## src/rtl/step_sequencer.sv

```systemverilog
// Control-step sequencer: walks T0..T3 per instruction, stalls on memory, halts on request.
// Optional memory-wait watchdog enabled by defining STEP_SEQ_TIMEOUT_EN.
module step_sequencer (
  input  logic        clock,
  input  logic        clear,
  input  logic        run,
  input  logic        stop,
  input  logic        memReq,
  input  logic        memAck,
  input  logic        lastStep,
  output logic [1:0]  stepOut,
  output logic        stepValid,
  output logic        instrDone,
  output logic        runState,
  output logic [15:0] instrCount,
  output logic        timeoutFlag
);

  typedef enum logic [1:0] {
    ST_IDLE = 2'd0,
    ST_RUN  = 2'd1,
    ST_WAIT = 2'd2,
    ST_HALT = 2'd3
  } state_t;

  state_t      state_q, state_d;
  logic [1:0]  step_q, step_d;
  logic [15:0] count_q, count_d;
  logic        stop_pend_q, stop_pend_d;
  logic        step_valid_q, step_valid_d;
  logic        run_state_q, run_state_d;
  logic        instr_done_q, instr_done_d;

  logic        step_done_s;
  logic        last_s;
  logic        retire_s;
  logic        halt_req_s;
  logic        timeout_s;

  // Does the current step finish this cycle (same-cycle ack in RUN skips WAIT)
  always_comb begin
    step_done_s = 1'b0;
    case (state_q)
      ST_RUN:  step_done_s = ~memReq | memAck;
      ST_WAIT: step_done_s = memAck;
      default: step_done_s = 1'b0;
    endcase
  end

  assign last_s     = lastStep | (step_q == 2'd3);
  assign retire_s   = step_done_s & last_s;
  assign halt_req_s = stop_pend_q | stop;

`ifdef STEP_SEQ_TIMEOUT_EN
  logic [7:0] wait_cnt_q, wait_cnt_d;
  logic       timeout_flag_q;

  // The 256th WAIT cycle is the one entered with the counter at 255
  assign timeout_s   = (state_q == ST_WAIT) & ~memAck & (wait_cnt_q == 8'hFF);
  assign wait_cnt_d  = (state_q == ST_WAIT) ? (wait_cnt_q + 8'd1) : 8'd0;
  assign timeoutFlag = timeout_flag_q;

  // Watchdog counter and sticky timeout flag
  always_ff @(posedge clock) begin
    if (clear) begin
      wait_cnt_q     <= 8'd0;
      timeout_flag_q <= 1'b0;
    end else begin
      wait_cnt_q     <= wait_cnt_d;
      timeout_flag_q <= timeout_flag_q | timeout_s;
    end
  end
`else
  assign timeout_s   = 1'b0;
  assign timeoutFlag = 1'b0;
`endif

  // Next-state and next-output computation
  always_comb begin
    state_d      = state_q;
    step_d       = step_q;
    count_d      = count_q;
    stop_pend_d  = stop_pend_q;
    instr_done_d = 1'b0;
    case (state_q)
      ST_IDLE, ST_HALT: begin
        if (run) begin
          state_d = ST_RUN;
          step_d  = 2'd0;
        end else begin
          state_d = state_q;
        end
      end
      ST_RUN, ST_WAIT: begin
        if (stop) begin
          stop_pend_d = 1'b1;
        end else begin
          stop_pend_d = stop_pend_q;
        end
        if (timeout_s) begin
          state_d     = ST_HALT;
          step_d      = 2'd0;
          stop_pend_d = 1'b0;
        end else if (retire_s) begin
          step_d       = 2'd0;
          instr_done_d = 1'b1;
          count_d      = count_q + 16'd1;
          if (halt_req_s) begin
            state_d     = ST_HALT;
            stop_pend_d = 1'b0;
          end else begin
            state_d = ST_RUN;
          end
        end else if (step_done_s) begin
          state_d = ST_RUN;
          step_d  = step_q + 2'd1;
        end else begin
          state_d = ST_WAIT;
        end
      end
      default: begin
        state_d     = ST_IDLE;
        step_d      = 2'd0;
        stop_pend_d = 1'b0;
      end
    endcase
    step_valid_d = (state_d == ST_RUN);
    run_state_d  = (state_d == ST_RUN) | (state_d == ST_WAIT);
  end

  // Sequencer state and registered outputs
  always_ff @(posedge clock) begin
    if (clear) begin
      state_q      <= ST_IDLE;
      step_q       <= 2'd0;
      count_q      <= 16'd0;
      stop_pend_q  <= 1'b0;
      step_valid_q <= 1'b0;
      run_state_q  <= 1'b0;
      instr_done_q <= 1'b0;
    end else begin
      state_q      <= state_d;
      step_q       <= step_d;
      count_q      <= count_d;
      stop_pend_q  <= stop_pend_d;
      step_valid_q <= step_valid_d;
      run_state_q  <= run_state_d;
      instr_done_q <= instr_done_d;
    end
  end

  assign stepOut    = step_q;
  assign stepValid  = step_valid_q;
  assign runState   = run_state_q;
  assign instrDone  = instr_done_q;
  assign instrCount = count_q;

endmodule

```

## config.mk

```make
export PLATFORM = asap7
export DESIGN_NAME = step_sequencer
export DESIGN_NICKNAME = d
export VERILOG_FILES = /design/src/rtl/step_sequencer.sv
export SDC_FILE = /design/constraint.sdc
export NUM_CORES = 1
export LEC_CHECK = 0
export BUFFER_PORTS_ARGS = -buffer_cell BUFx3_ASAP7_75t_R
export CELL_PAD_IN_SITES_DETAIL_PLACEMENT = 1
export CELL_PAD_IN_SITES_GLOBAL_PLACEMENT = 1
export CORE_MARGIN = 1.5
export CORE_UTILIZATION = 42
export CORNER = BC
export CTS_CLUSTER_SIZE = 10
export DETAILED_ROUTE_END_ITERATION = 12
export GPL_ROUTABILITY_DRIVEN = 0
export MAX_ROUTING_LAYER = M5
export PLACE_DENSITY_LB_ADDON = 0.2
export SLEW_MARGIN = 20
export SYNTH_ARGS = -nofsm -noshare
export SYNTH_HDL_FRONTEND = slang
export SYNTH_SLANG_ARGS = --single-unit
```

## constraint.sdc

```tcl
# times in ps, capacitances in fF
create_clock -name clock -period 240 [get_ports clock]
set_input_delay 12 -clock clock [delete_from_list [all_inputs] [get_ports clock]]
set_output_delay 12 -clock clock [all_outputs]
set_load 0.5 [all_outputs]
```

## asap7_excerpts/config.mk

```make
# From asap7/config.mk (excerpt)
# The design's config.mk overrides what is set with ?=.
export DONT_USE_CELLS          = *x1p*_ASAP7* *xp*_ASAP7*
export DONT_USE_CELLS          += SDF* ICG*
export IO_PLACER_H             ?= M4
export IO_PLACER_V             ?= M5
export MIN_ROUTING_LAYER       ?= M2
export MIN_CLK_ROUTING_LAYER   ?= M4
export MAX_ROUTING_LAYER       ?= M7
```

## asap7_excerpts/tech.lef

```lef
# From asap7/lef/asap7_tech_1x_201209.lef (excerpt)
LAYER M1
  TYPE ROUTING ;
  DIRECTION VERTICAL ;
  PITCH 0.036 ;
  WIDTH 0.018 ;
END M1
LAYER M2
  TYPE ROUTING ;
  DIRECTION HORIZONTAL ;
  WIDTH 0.018 ;
  PITCH 0.045 0.036 ;
END M2
LAYER M3
  TYPE ROUTING ;
  DIRECTION VERTICAL ;
  PITCH 0.036 ;
  WIDTH 0.018 ;
END M3
LAYER M4
  TYPE ROUTING ;
  DIRECTION HORIZONTAL ;
  PITCH 0.048 ;
  WIDTH 0.024 ;
END M4
LAYER M5
  TYPE ROUTING ;
  DIRECTION VERTICAL ;
  PITCH 0.048 ;
  WIDTH 0.024 ;
END M5
LAYER M6
  TYPE ROUTING ;
  DIRECTION HORIZONTAL ;
  PITCH 0.064 ;
  WIDTH 0.032 ;
END M6
LAYER M7
  TYPE ROUTING ;
  DIRECTION VERTICAL ;
  PITCH 0.064 ;
  WIDTH 0.032 ;
  TYPE ROUTING ;
  DIRECTION VERTICAL ;
END M7
# From asap7/lef/asap7sc7p5t_28_R_1x_220121a.lef (excerpt)
SITE asap7sc7p5t
  CLASS CORE ;
  SIZE 0.054 BY 0.270 ;
END asap7sc7p5t
```

## asap7_excerpts/setRC.tcl

```tcl
# From asap7/setRC.tcl (excerpt)
# kohm/um and fF/um, for estimates until the routed wires are extracted.
set_layer_rc -layer M2 -resistance 4.62311E-02 -capacitance 1.84542E-01
set_layer_rc -layer M3 -resistance 3.63251E-02 -capacitance 1.53955E-01
set_layer_rc -layer M4 -resistance 2.03083E-02 -capacitance 1.89434E-01
set_layer_rc -layer M5 -resistance 1.93005E-02 -capacitance 1.71593E-01
set_layer_rc -layer M6 -resistance 1.18619E-02 -capacitance 1.76146E-01
set_layer_rc -layer M7 -resistance 1.25311E-02 -capacitance 1.47030E-01
set_wire_rc -signal -resistance 3.23151E-02 -capacitance 1.73323E-01
set_wire_rc -clock -resistance 5.13971E-02 -capacitance 1.44549E-01
```

## asap7_excerpts/cells.lib

```liberty
/* Excerpt of the cell library that the flow read, with its values unchanged. It holds, for a
   selection of cell families, the type with the most total area after synthesis of the first run.
   It also covers part of the worst setup path after synthesis of the first run. Delay tables are
   given for some arcs of that path, cut to the rows and columns near its slews and loads. Where
   several tables fit an arc's edges, the slowest sets its delay; tables that set no delay on this
   path are left out. Units and nominal conditions, the same in each file, are given once. Other
   cells, attributes and tables are omitted. */
/* asap7/lib/NLDM/asap7sc7p5t_AO_RVT_FF_nldm_211120.lib.gz */
library (asap7sc7p5t_AO_RVT_FF_nldm_211120) {
  delay_model : table_lookup;
  capacitive_load_unit (1,ff);
  leakage_power_unit : "1pW";
  time_unit : "1ps";
  voltage_unit : "1V";
  nom_temperature : 0;
  nom_voltage : 0.77;
  operating_conditions (PVT_0P77V_0C) {
    process : 1;
    temperature : 0;
    voltage : 0.77;
  }
  lu_table_template (delay_template_7x7_x1) {
    variable_1 : input_net_transition;
    variable_2 : total_output_net_capacitance;
  }
  cell (AO21x2_ASAP7_75t_R) {
    area : 0.10206;
    pin (Y) {
      direction : output;
      function : "(A1 * A2) + (B)";
      max_capacitance : 92.16;
      timing () {
        related_pin : "B";
        timing_sense : positive_unate;
        timing_type : combinational;
        when : "(!A1 * A2)";
        cell_rise (delay_template_7x7_x1) {
          index_1 ("5, 10, 20");
          index_2 ("1.44, 2.88");
          values ( \
            "11.8225, 14.0856", \
            "13.3961, 15.6574", \
            "15.9764, 18.2653" \
          );
        }
      }
    }
    pin (A1) {
      direction : input;
      capacitance : 0.619635;
    }
    pin (A2) {
      direction : input;
      capacitance : 0.635558;
    }
    pin (B) {
      direction : input;
      capacitance : 0.635811;
    }
  }
}
/* asap7/lib/NLDM/asap7sc7p5t_INVBUF_RVT_FF_nldm_220122.lib.gz */
library (asap7sc7p5t_INVBUF_RVT_FF_nldm_211120) {
  lu_table_template (delay_template_7x7_x1) {
    variable_1 : input_net_transition;
    variable_2 : total_output_net_capacitance;
  }
  cell (BUFx6f_ASAP7_75t_R) {
    area : 0.1458;
    pin (Y) {
      direction : output;
      function : "A";
      max_capacitance : 184.32;
      timing () {
        related_pin : "A";
        timing_sense : positive_unate;
        timing_type : combinational;
        cell_rise (delay_template_7x7_x1) {
          index_1 ("5, 10");
          index_2 ("2.88, 5.76, 11.52, 23.04");
          values ( \
            "11.1796, 12.8783, 15.8158, 21.211", \
            "12.7552, 14.4453, 17.3573, 22.7503" \
          );
        }
      }
    }
    pin (A) {
      direction : input;
      capacitance : 1.33316;
    }
  }
  cell (INVx1_ASAP7_75t_R) {
    area : 0.04374;
    leakage_power () {
      value : 32.6162;
    }
    pin (Y) {
      direction : output;
      function : "!A";
      max_capacitance : 46.08;
    }
    pin (A) {
      direction : input;
      capacitance : 0.683716;
    }
  }
  cell (INVx2_ASAP7_75t_R) {
    area : 0.05832;
    pin (Y) {
      direction : output;
      function : "!A";
      max_capacitance : 92.16;
      timing () {
        related_pin : "A";
        timing_sense : negative_unate;
        timing_type : combinational;
        cell_rise (delay_template_7x7_x1) {
          index_1 ("20, 40");
          index_2 ("1.44, 2.88");
          values ( \
            "8.25895, 11.2629", \
            "10.978, 14.9511" \
          );
        }
      }
    }
    pin (A) {
      direction : input;
      capacitance : 1.32045;
    }
  }
}
/* asap7/lib/NLDM/asap7sc7p5t_OA_RVT_FF_nldm_211120.lib.gz */
library (asap7sc7p5t_OA_RVT_FF_nldm_211120) {
  lu_table_template (delay_template_7x7_x1) {
    variable_1 : input_net_transition;
    variable_2 : total_output_net_capacitance;
  }
  cell (OA211x2_ASAP7_75t_R) {
    area : 0.11664;
    leakage_power () {
      value : 109.87;
    }
    pin (Y) {
      direction : output;
      function : "(A1 * B * C) + (A2 * B * C)";
      max_capacitance : 92.16;
      timing () {
        related_pin : "A1";
        timing_sense : positive_unate;
        timing_type : combinational;
        cell_rise (delay_template_7x7_x1) {
          index_1 ("5, 10");
          index_2 ("1.44, 2.88");
          values ( \
            "19.359, 22.2435", \
            "20.7787, 23.5675" \
          );
        }
      }
      timing () {
        related_pin : "B";
        timing_sense : positive_unate;
        timing_type : combinational;
        when : "(A1 * !A2 * C)";
        cell_rise (delay_template_7x7_x1) {
          index_1 ("10, 20");
          index_2 ("1.44, 2.88");
          values ( \
            "21.0047, 23.8775", \
            "23.1398, 26.0131" \
          );
        }
      }
    }
    pin (A1) {
      direction : input;
      capacitance : 0.541166;
    }
    pin (A2) {
      direction : input;
      capacitance : 0.570419;
    }
    pin (B) {
      direction : input;
      capacitance : 0.437017;
    }
    pin (C) {
      direction : input;
      capacitance : 0.447261;
    }
  }
}
/* asap7/lib/NLDM/asap7sc7p5t_SIMPLE_RVT_FF_nldm_211120.lib.gz */
library (asap7sc7p5t_SIMPLE_RVT_FF_nldm_250407) {
  lu_table_template (delay_template_7x7) {
    variable_1 : input_net_transition;
    variable_2 : total_output_net_capacitance;
  }
  cell (AND5x1_ASAP7_75t_R) {
    area : 0.11664;
    pin (Y) {
      direction : output;
      function : "(A * B * C * D * E)";
      max_capacitance : 368.64;
      timing () {
        related_pin : "E";
        timing_sense : positive_unate;
        timing_type : combinational;
        cell_rise (delay_template_7x7) {
          index_1 ("5, 10, 20, 40");
          index_2 ("5.76, 11.52");
          values ( \
            "43.2578, 59.1709", \
            "43.8972, 59.8088", \
            "44.9093, 60.8201", \
            "46.409, 62.3741" \
          );
        }
      }
    }
    pin (A) {
      direction : input;
      capacitance : 0.565781;
    }
    pin (B) {
      direction : input;
      capacitance : 0.521039;
    }
    pin (C) {
      direction : input;
      capacitance : 0.519626;
    }
    pin (D) {
      direction : input;
      capacitance : 0.519304;
    }
    pin (E) {
      direction : input;
      capacitance : 0.560405;
    }
  }
  cell (OR3x1_ASAP7_75t_R) {
    area : 0.08748;
    cell_leakage_power : 72.8067;
    leakage_power () {
      value : 72.8067;
    }
    pin (Y) {
      direction : output;
      function : "(A) + (B) + (C)";
      max_capacitance : 46.08;
    }
    pin (A) {
      direction : input;
      capacitance : 0.653695;
    }
    pin (B) {
      direction : input;
      capacitance : 0.613187;
    }
    pin (C) {
      direction : input;
      capacitance : 0.646268;
    }
  }
}
/* asap7/lib/NLDM/asap7sc7p5t_SEQ_RVT_FF_nldm_220123.lib */
library (asap7sc7p5t_SEQ_RVT_FF_nldm_220123) {
  lu_table_template (delay_template_7x7) {
    variable_1 : input_net_transition;
    variable_2 : total_output_net_capacitance;
  }
  cell (DFFHQNx1_ASAP7_75t_R) {
    area : 0.2916;
    leakage_power () {
      value : 150.698;
    }
    pin (QN) {
      direction : output;
      function : "IQN";
      max_capacitance : 46.08;
      timing () {
        related_pin : "CLK";
        timing_sense : non_unate;
        timing_type : rising_edge;
        cell_fall (delay_template_7x7) {
          index_1 ("5, 10");
          index_2 ("1.44, 2.88, 5.76");
          values ( \
            "35.789, 41.5655, 50.4255", \
            "37.3171, 43.095, 51.954" \
          );
        }
      }
    }
    pin (CLK) {
      direction : input;
      capacitance : 0.52201;
    }
    pin (D) {
      direction : input;
      capacitance : 0.62135;
    }
    ff (IQN,IQNN) {
      clocked_on : "CLK";
      next_state : "!D";
    }
  }
}
```

======== The excerpt's cells in the synthesized netlist of the first run ========
instances and area
  library cell                   count  area of all instances (sq um)
  DFFHQNx1                       24     6.998
  INVx1                          30     1.312
  OR3x1                          11     0.962
  OA211x2                        7      0.816
  BUFx6f                         4      0.583
  AND5x1                         2      0.233
  INVx2                          2      0.117
  AO21x2                         1      0.102
  types not in the excerpt (23)  69     7.407
  all cells                      150    18.531

======== Worst setup path after synthesis of the first run, arc by arc ========
OpenSTA, ideal clock, no wires.
launch
  path type ............................... flip-flop to flip-flop
  launch clock arrival .................... 0.0 ps
arc by arc
  library cell  timing arc  transitions  input transition (ps)  load (fF)  cell delay (ps)
  DFFHQNx1      CLK->QN     rise->fall   0.0                    4.72       45.7
  INVx2         A->Y        fall->rise   33.3                   1.75       10.8
  OA211x2       B->Y        rise->rise   12.9                   1.33       21.4
  BUFx6f        A->Y        rise->rise   9.9                    4.63       13.8
  OA211x2       A1->Y       rise->rise   8.0                    1.33       20.0
  BUFx6f        A->Y        rise->rise   10.0                   6.88       15.0
  AND5x1        E->Y        rise->rise   10.3                   0.63       29.7
  AO21x2        B->Y        rise->rise   12.1                   0.62       12.7
at the end point
  arrival ................................. 169.1 ps
  required time ........................... 225.0 ps
  path slack .............................. 55.9 ps

==> summary.txt, run 1 <==
Power
  • Lkg Pwr: around 14 nW
  • Power Dens Cells: around 13000 nW/um^2
  • Highest ir drop seen on vdd: 2600 uV

Floorplanning
  • I/O pins: 29
  • Starting Density: 0.434
  • Vert. Die Dim: 9.64 um
  • Die ar.: 93.0 um^2
  • # rows: 24
  • Die W: 9.64 um
  • Core Region: 42.7 um^2

Clocking
  • Latest clock arrival within the worst-skew pair: 36 ps
  • Sink count of the clock tree: 24
  • Post-cts hold buffer count: 7
  • Number of buffers between clock root and the deepest sink: 2
  • Post-CTS Setup Repair Bufs: 0
  • Cts repair resizes: 0
  • TritonCTS clock tree: done
  • Number of buffers added by the clock tree synthesis step: 3
  • CTS Root Buffer Type: BUFx2
  • Number of H-tree branching levels: 1
  • Clk slew on worst S/H paths: 31 ps

Finish
  • Util after Layout: 0.521
  • Fraction of final layout cells with drive strength greater than 1: 0.383
  • Growth of design area from synthesis to finish: 20.1%
  • Net count, final: 188
  • Finished layout cell area: 22.2 um^2
  • Cell Count, Final, Fillers Out: between 200 and 250
  • Diodes inserted: 0

STA
  • Final Hold Fails: 0
  • Worst Tran Pin Value: between 80 and 90 ps
  • Final worst clock skew: 2.85 ps
  • Final Max Tran Viols: 0
  • Timing-limited maximum frequency: 5230 MHz
  • Tightest slew margin relative to the limit: 0.739
  • Share of the clock period used by the worst path after layout: 0.797
  • Final min period: between 150 and 200 ps
  • Setup total negative slack: 0 ps
  • Setup repair after global routing missed its margin: no
  • Final setup viols: 0

Yosys
  • Fraction of the yosys area taken by sequential cells: 0.378
  • Proportion of register bits with asynchronous set or reset after synthesis: 0
  • Synth cell types: 31
  • Gate count of the mapped netlist: 150
  • Most frequently used cell type in the post-synthesis netlist: INVx1
  • Cell area after technology mapping: 18.5 um^2
  • Syn_nets: 157
  • Most instantiated cells after synthesis: INVx1, DFFHQNx1, OR3x1, AND3x1, AO21x1
  • Library cell occupying the most area in the post-synthesis netlist: DFFHQNx1
  • Leading cell types by total area after synthesis: DFFHQNx1, INVx1, OR3x1
  • Per-instance average area after synthesis: 0.124 um^2
  • Most instantiated flip-flop cell in the synthesis netlist: DFFHQNx1
  • Warnings, synthesis: 1
  • Post-synth top area share: 0.378
  • Register bit total from synthesis: 24

Setup path
  • Type of the worst setup path: reg2reg
  • Critical register-to-register path endpoint: stepOut[1]
  • Start point of the critical path: state_q[1]
  • Kind of end point of the critical path: flop
  • Signal arrival time at the worst endpoint: 221 ps
  • Required time of the critical path: 270 ps
  • Maximum fanout along the worst path: 8
  • Worst Reg2Reg Path Length in Cells: 6
  • Launching element type of the critical path: flop
  • Reg2reg start: state_q[1]
  • R2R Setup Slk: slightly below 50 ps

Place
  • Number of port buffers: 27
  • Number of cells after detailed placement: 217
  • Total cell area at the placement stage: 21.4 um^2
  • Half-perimeter wire length after placement: 295 um

Hold path
  • Hold_sp: lastStep
  • Worst hold endpoint: stepOut[0]
  • Path class of the lowest-slack min-delay path: in2reg
  • Worst hold path stage count: 4

Route
  • Count of routing violations after the opening detailed-route iteration: 42
  • Final Routed Wirelength: 385 um
  • Detailed Routing Iterations Pass 1: 2
  • Routed length per instance: 1.69 um
  • Detailed-route vias per instance: between 6 and 7
  • Detail Route Antenna Nets: 0
  • Total via count in the routed design: 1374
  • Number of remaining DRC errors: 0

Global route
  • Maximum number of pins on one net before global-route repair: 18
  • Total gr overflow: 0
  • Wire length of the first global-routing pass: 633 um
  • Vias in the first global route: approximately 1400
  • Overall global routing resource usage: 0.0706

Job
  • Number of maximum-capacitance constraint violations: 0

Run status
  • Outcome: complete, no violations
## worst max path at each step
| stage | end | slack, ps | cells past startpoint |
|---|---|---|---|
| final | stepOut[1] | 49 | 6 |
| after global routing | instrCount[14] | 42 | 5 |
| after CTS | stepOut[1] | 50 | 6 |
| after detailed placement | instrCount[12] | 51 | 5 |
| after global placement | instrCount[12] | 54 | 5 |
| after floorplan | instrCount[12] | 56 | 7 |
## where the power goes
group / switching, W / leakage [nW] / internal [W]
clock network: 0.0000479 / 0.217 / 0.0000272
registers: 0.00000645 / 3.94 / 0.000160
logic: 0.0000266 / 9.66 / 0.0000277
## stage by stage
| stage | power, W | hold WS [ps] | worst slack [ps] |
|---|---|---|---|
| 3_5_place_dp | 0.000225 | 30.1 | 50.8 |
| 3_3_place_gp | 0.000224 | 29.6 | 54.0 |
| 6_report | 0.000296 | 2.75 | 48.7 |
| 4_1_cts | 0.000298 | 2.05 | 49.9 |
| 2_1_floorplan | 0.000216 | 15.6 | 55.9 |
| 5_1_grt | 0.000305 | 1.83 | 42.5 |
## registers in the layout, indices dropped and copies added (netlist names)
register and flops:
stepOut 2, instrDone 1, instrCount 16, runState 1
stop_pend_q 1, state_q 2, stepValid 1
## per-layer routing
layer / part of all wire / global-route usage / wire, um
M7: 0 / - / 0
M6: 0 / - / 0
M5: 0.036 / 0.0173 / 14
M4: 0.055 / 0.0189 / 21
M3: 0.50 / 0.114 / 192
M2: 0.41 / 0.113 / 156
## cells by family after synthesis
group                  after synthesis  synth area share
other                                1           0.00236
buffers and inverters               40             0.125
flip-flops                          24             0.378
AND/OR/NAND/NOR                     50             0.255
XOR/XNOR                             2            0.0173
AO/OA/AOI/OAI                       33             0.223
## critical path, cell delays in order, from the launching register on
cell and delay [ps]:
DFFHQNx1 59, XNOR2x2 34, AND2x2 16, OR3x1 29, OA22x2 23, AOI21x1 8
BUFx2 14
## placed cells by master (no fill, tap or decap), drive strengths merged, types with 4 or more instances in the layout
cell type / n
AND3: 10
AO21: 9
BUF: 38
DFFHQN: 24
INV: 32
NOR2: 5
OA21: 4
OA211: 7
OR2: 7
OR3: 11
## layout make-up
| type | count | area [um^2] |
|---|---|---|
| clock buffer | 4 | 0.335 |
| fill | 320 | 20.4 |
| timing repair buffer | 34 | 2.87 |
| tie | 1 | 0.0437 |
| multi-input combinational | 85 | 9.17 |
| tap | 48 | 1.40 |
| sequential | 24 | 7.00 |
| inverter | 32 | 1.43 |
(Power assumes the default switching activity.)
==> inputs of run 2 (changes only) <==
- CORE_UTILIZATION: 42 -> 38
- clock period: 240 -> 163 ps (I/O delays scaled with it)
==> run 2 against run 1 <==
- the flow now finishes with violations (negative setup slack)
- total power grew 57%
- worst setup slack worse by 58 ps
- cell area grew 14%
- critical path depth did not move
- cell count is 15% higher
- clock-buffer cell count unchanged
- sequential cell count unchanged
- combinational power increased by 100%
- critical path type unchanged
- critical endpoint is now stepOut[0]
==> summary.txt, run 2 (same netlist as run 1, synthesis figures left out) <==
Run status
  • Outcome: finished with violations (was complete, no violations)
  • Violated checks: negative setup slack

STA
  • Share of the clock period used by the worst path after layout: 1.06 (was 0.797)
  • Worst Tran Pin Value: 46.6 ps (was 83.5 ps)
  • Tightest slew margin relative to the limit: 0.854 (was 0.739)
  • Final Hold Fails: 0 (unchanged)
  • Final WS setup: -9.55 ps (was 48.7 ps)
  • Setup repair after global routing missed its margin: yes (was no)
  • Final worst clock skew: 3.10 ps (was 2.85 ps)
  • Final min period: 173 ps (was 191 ps)
  • Final worst hold slack: 2.00 ps (was 2.75 ps)
  • Timing-limited maximum frequency: 5800 MHz (was 5230 MHz)
  • Final Max Tran Viols: 0 (unchanged)
  • Setup total negative slack: -82.9 ps (was 0 ps)
  • Final setup viols: 18 (was 0)

Route
  • Count of routing violations after the opening detailed-route iteration: 31 (was 42)
  • M3 WL post-DR: 214 um (was 192 um)
  • Routed length per instance: 1.59 um (was 1.69 um)
  • Number of remaining DRC errors: 0 (unchanged)
  • Routed length on M2: 166 um (was 156 um)
  • Final Routed Wirelength: 416 um (was 385 um)
  • Detail Route Antenna Nets: 0 (unchanged)
  • Detailed-route vias per instance: 5.84 (was 6.03)
  • Routed wl M4: 22 um (was 21 um)
  • Total via count in the routed design: 1531 (was 1374)
  • Detailed Routing Iterations Pass 1: 2 (unchanged)

Clocking
  • CTS Root Buffer Type: BUFx2 (unchanged)
  • Number of buffers between clock root and the deepest sink: 2 (unchanged)
  • TritonCTS clock tree: done (unchanged)
  • Number of H-tree branching levels: 1 (unchanged)
  • Sink count of the clock tree: 24 (unchanged)
  • Clk slew on worst S/H paths: 32 ps (was 31 ps)
  • Number of buffers added by the clock tree synthesis step: 3 (unchanged)
  • Latest clock arrival within the worst-skew pair: 37 ps (was 36 ps)

Setup path
  • List of cells traversed by the critical path: INVx2, OA211x2, BUFx3, OR3x1, OR2x2, AOI21x1 (was XNOR2x2, AND2x2, OR3x1, OA22x2, AOI21x1, BUFx2)
  • Launching element type of the critical path: flop (unchanged)
  • Maximum cell stage delay along the critical path: 52 ps (was 59 ps)
  • Type of the worst setup path: reg2reg (unchanged)
  • CP max stage cell: DFFHQNx2 (was DFFHQNx1)
  • Signal arrival time at the worst endpoint: 199 ps (was 221 ps)
  • Maximum fanout along the worst path: 5 (was 8)
  • Required time of the critical path: 190 ps (was 270 ps)
  • Kind of end point of the critical path: flop (unchanged)

Finish
  • Layout fillers: 362 (was 320)
  • Diodes inserted: 0 (unchanged)
  • Most frequent cells in the layout: BUFx3, INVx1, DFFHQNx1, OR3x1, BUFx2 (was INVx1, BUFx3, DFFHQNx1, OR3x1, BUFx2)
  • Flip-flop count of the largest register after layout: 16 (unchanged)
  • Growth of design area from synthesis to finish: 37.1% (was 20.1%)
  • Commonest non-fill, non-tap cell in the layout: BUFx3 (was INVx1)
  • Net count, final: 220 (was 188)
  • Fraction of final layout cells with drive strength greater than 1: 0.495 (was 0.383)

Power
  • Switching power: 0.000126 W (was 0.0000809 W)
  • Clock network power share: 0.242 (was 0.254)
  • Power Dens Cells: 18300 nW/um^2 (was 13300 nW/um^2)
  • Lkg Pwr: 17.9 nW (was 13.8 nW)
  • Share of power burned in registers: 0.522 (was 0.563)
  • Internal power contribution: 0.000338 W (was 0.000215 W)
  • Combinational group share of total power: 0.237 (was 0.184)
  • Switching power share of the total: 0.272 (was 0.274)
  • Highest ir drop seen on vdd: 4130 uV (was 2600 uV)

Floorplanning
  • Core Region: 47.0 um^2 (was 42.7 um^2)
  • Die ar.: 99.7 um^2 (was 93.0 um^2)
  • I/O pins: 29 (unchanged)
  • Vert. Die Dim: 9.98 um (was 9.64 um)
  • Starting Density: 0.394 (was 0.434)
  • Die W: 9.98 um (was 9.64 um)
  • # rows: 25 (was 24)

Global route
  • Vias in the first global route: 1547 (was 1364)
  • Overall global routing resource usage: 0.0690 (was 0.0706)
  • Total gr overflow: 0 (unchanged)
  • Maximum number of pins on one net before global-route repair: 14 (was 18)
  • Wire length of the first global-routing pass: 695 um (was 633 um)

Job
  • Number of maximum-capacitance constraint violations: 0 (unchanged)

Place
  • Half-perimeter wire length after placement: 324 um (was 295 um)
  • Number of port buffers: 27 (unchanged)

Hold path
  • Path class of the lowest-slack min-delay path: in2reg (unchanged)
## run 2: cell types whose count changed in the layout (fill, tap and decap cells not counted), sizes merged
cell	previous run	this run
BUF	38	70
## run 2: final timing paths
kind | from | endpoint | slack (ps) | cells after the start
worst max register to register | state_q[0] | stepOut[0] | -10 | 6
worst min register to register | instrCount[14] | instrCount[14] | 45 | 1
worst max-delay path | state_q[0] | stepOut[0] | -10 | 6
worst min-delay path | lastStep | stepOut[1] | 2 | 4
## run 2: stage by stage
step	instances	power [W]	cell area, um^2	utilization	setup WS, ps
2_1_floorplan	150	0.000319	18.8	-	-18.9
3_3_place_gp	246	0.000344	24.1	0.512	-11.8
3_5_place_dp	246	0.000345	24.1	0.512	-14.0
4_1_cts	261	0.000463	25.3	0.538	-7.93
5_1_grt	262	0.000475	25.4	0.540	-14.2
6_report	262	0.000464	25.4	0.540	-9.55
## run 2: worst max-delay path: cells and delay by family (launching register included)
family / cells / cell delay (ps)
AO/OA/AOI/OAI: 2 / 39
AND/OR/NAND/NOR: 2 / 47
buffers and inverters: 2 / 24
flip-flops: 1 / 52
## run 2: final cells by class
cell class                 instances  area [um^2]  share of cell area
inverter                          32         1.43              0.0562
clock buffer                       4        0.335              0.0132
tap                               50         1.46              0.0574
sequential                        24         7.01               0.276
tie                                1       0.0437             0.00172
multi-input combinational         85         9.42               0.371
timing repair buffer              66         5.72               0.225
## run 2: repair_timing
item / in CTS / in global routing
pin swaps: 7 / 4
setup endpoints to repair: 21 / 21
hold buffers: 8 / 0
setup buffers: 3 / 1
gates resized for setup: 0 / 1
endpoints found under the hold margin: 10 / 0
## run 2: metal layers
| metal | track usage | share of wire | up-vias |
|---|---|---|---|
| M7 | - | 0 | - |
| M6 | - | 0 | 0 |
| M5 | 0.0156 | 0.031 | 0 |
| M4 | 0.0159 | 0.053 | 17 |
| M3 | 0.113 | 0.51 | 59 |
| M2 | 0.111 | 0.40 | 829 |
| M1 | - | - | 626 |
## run 2: power by group through the flow
stage,Clock [W],Combinational (W),Sequential (W)
floorplan,0,0.0000678,0.000251
global placement,0,0.0000925,0.000251
detailed placement,0,0.0000941,0.000251
CTS,0.000113,0.000108,0.000242
global route,0.000117,0.000115,0.000243
finish,0.000112,0.000110,0.000242
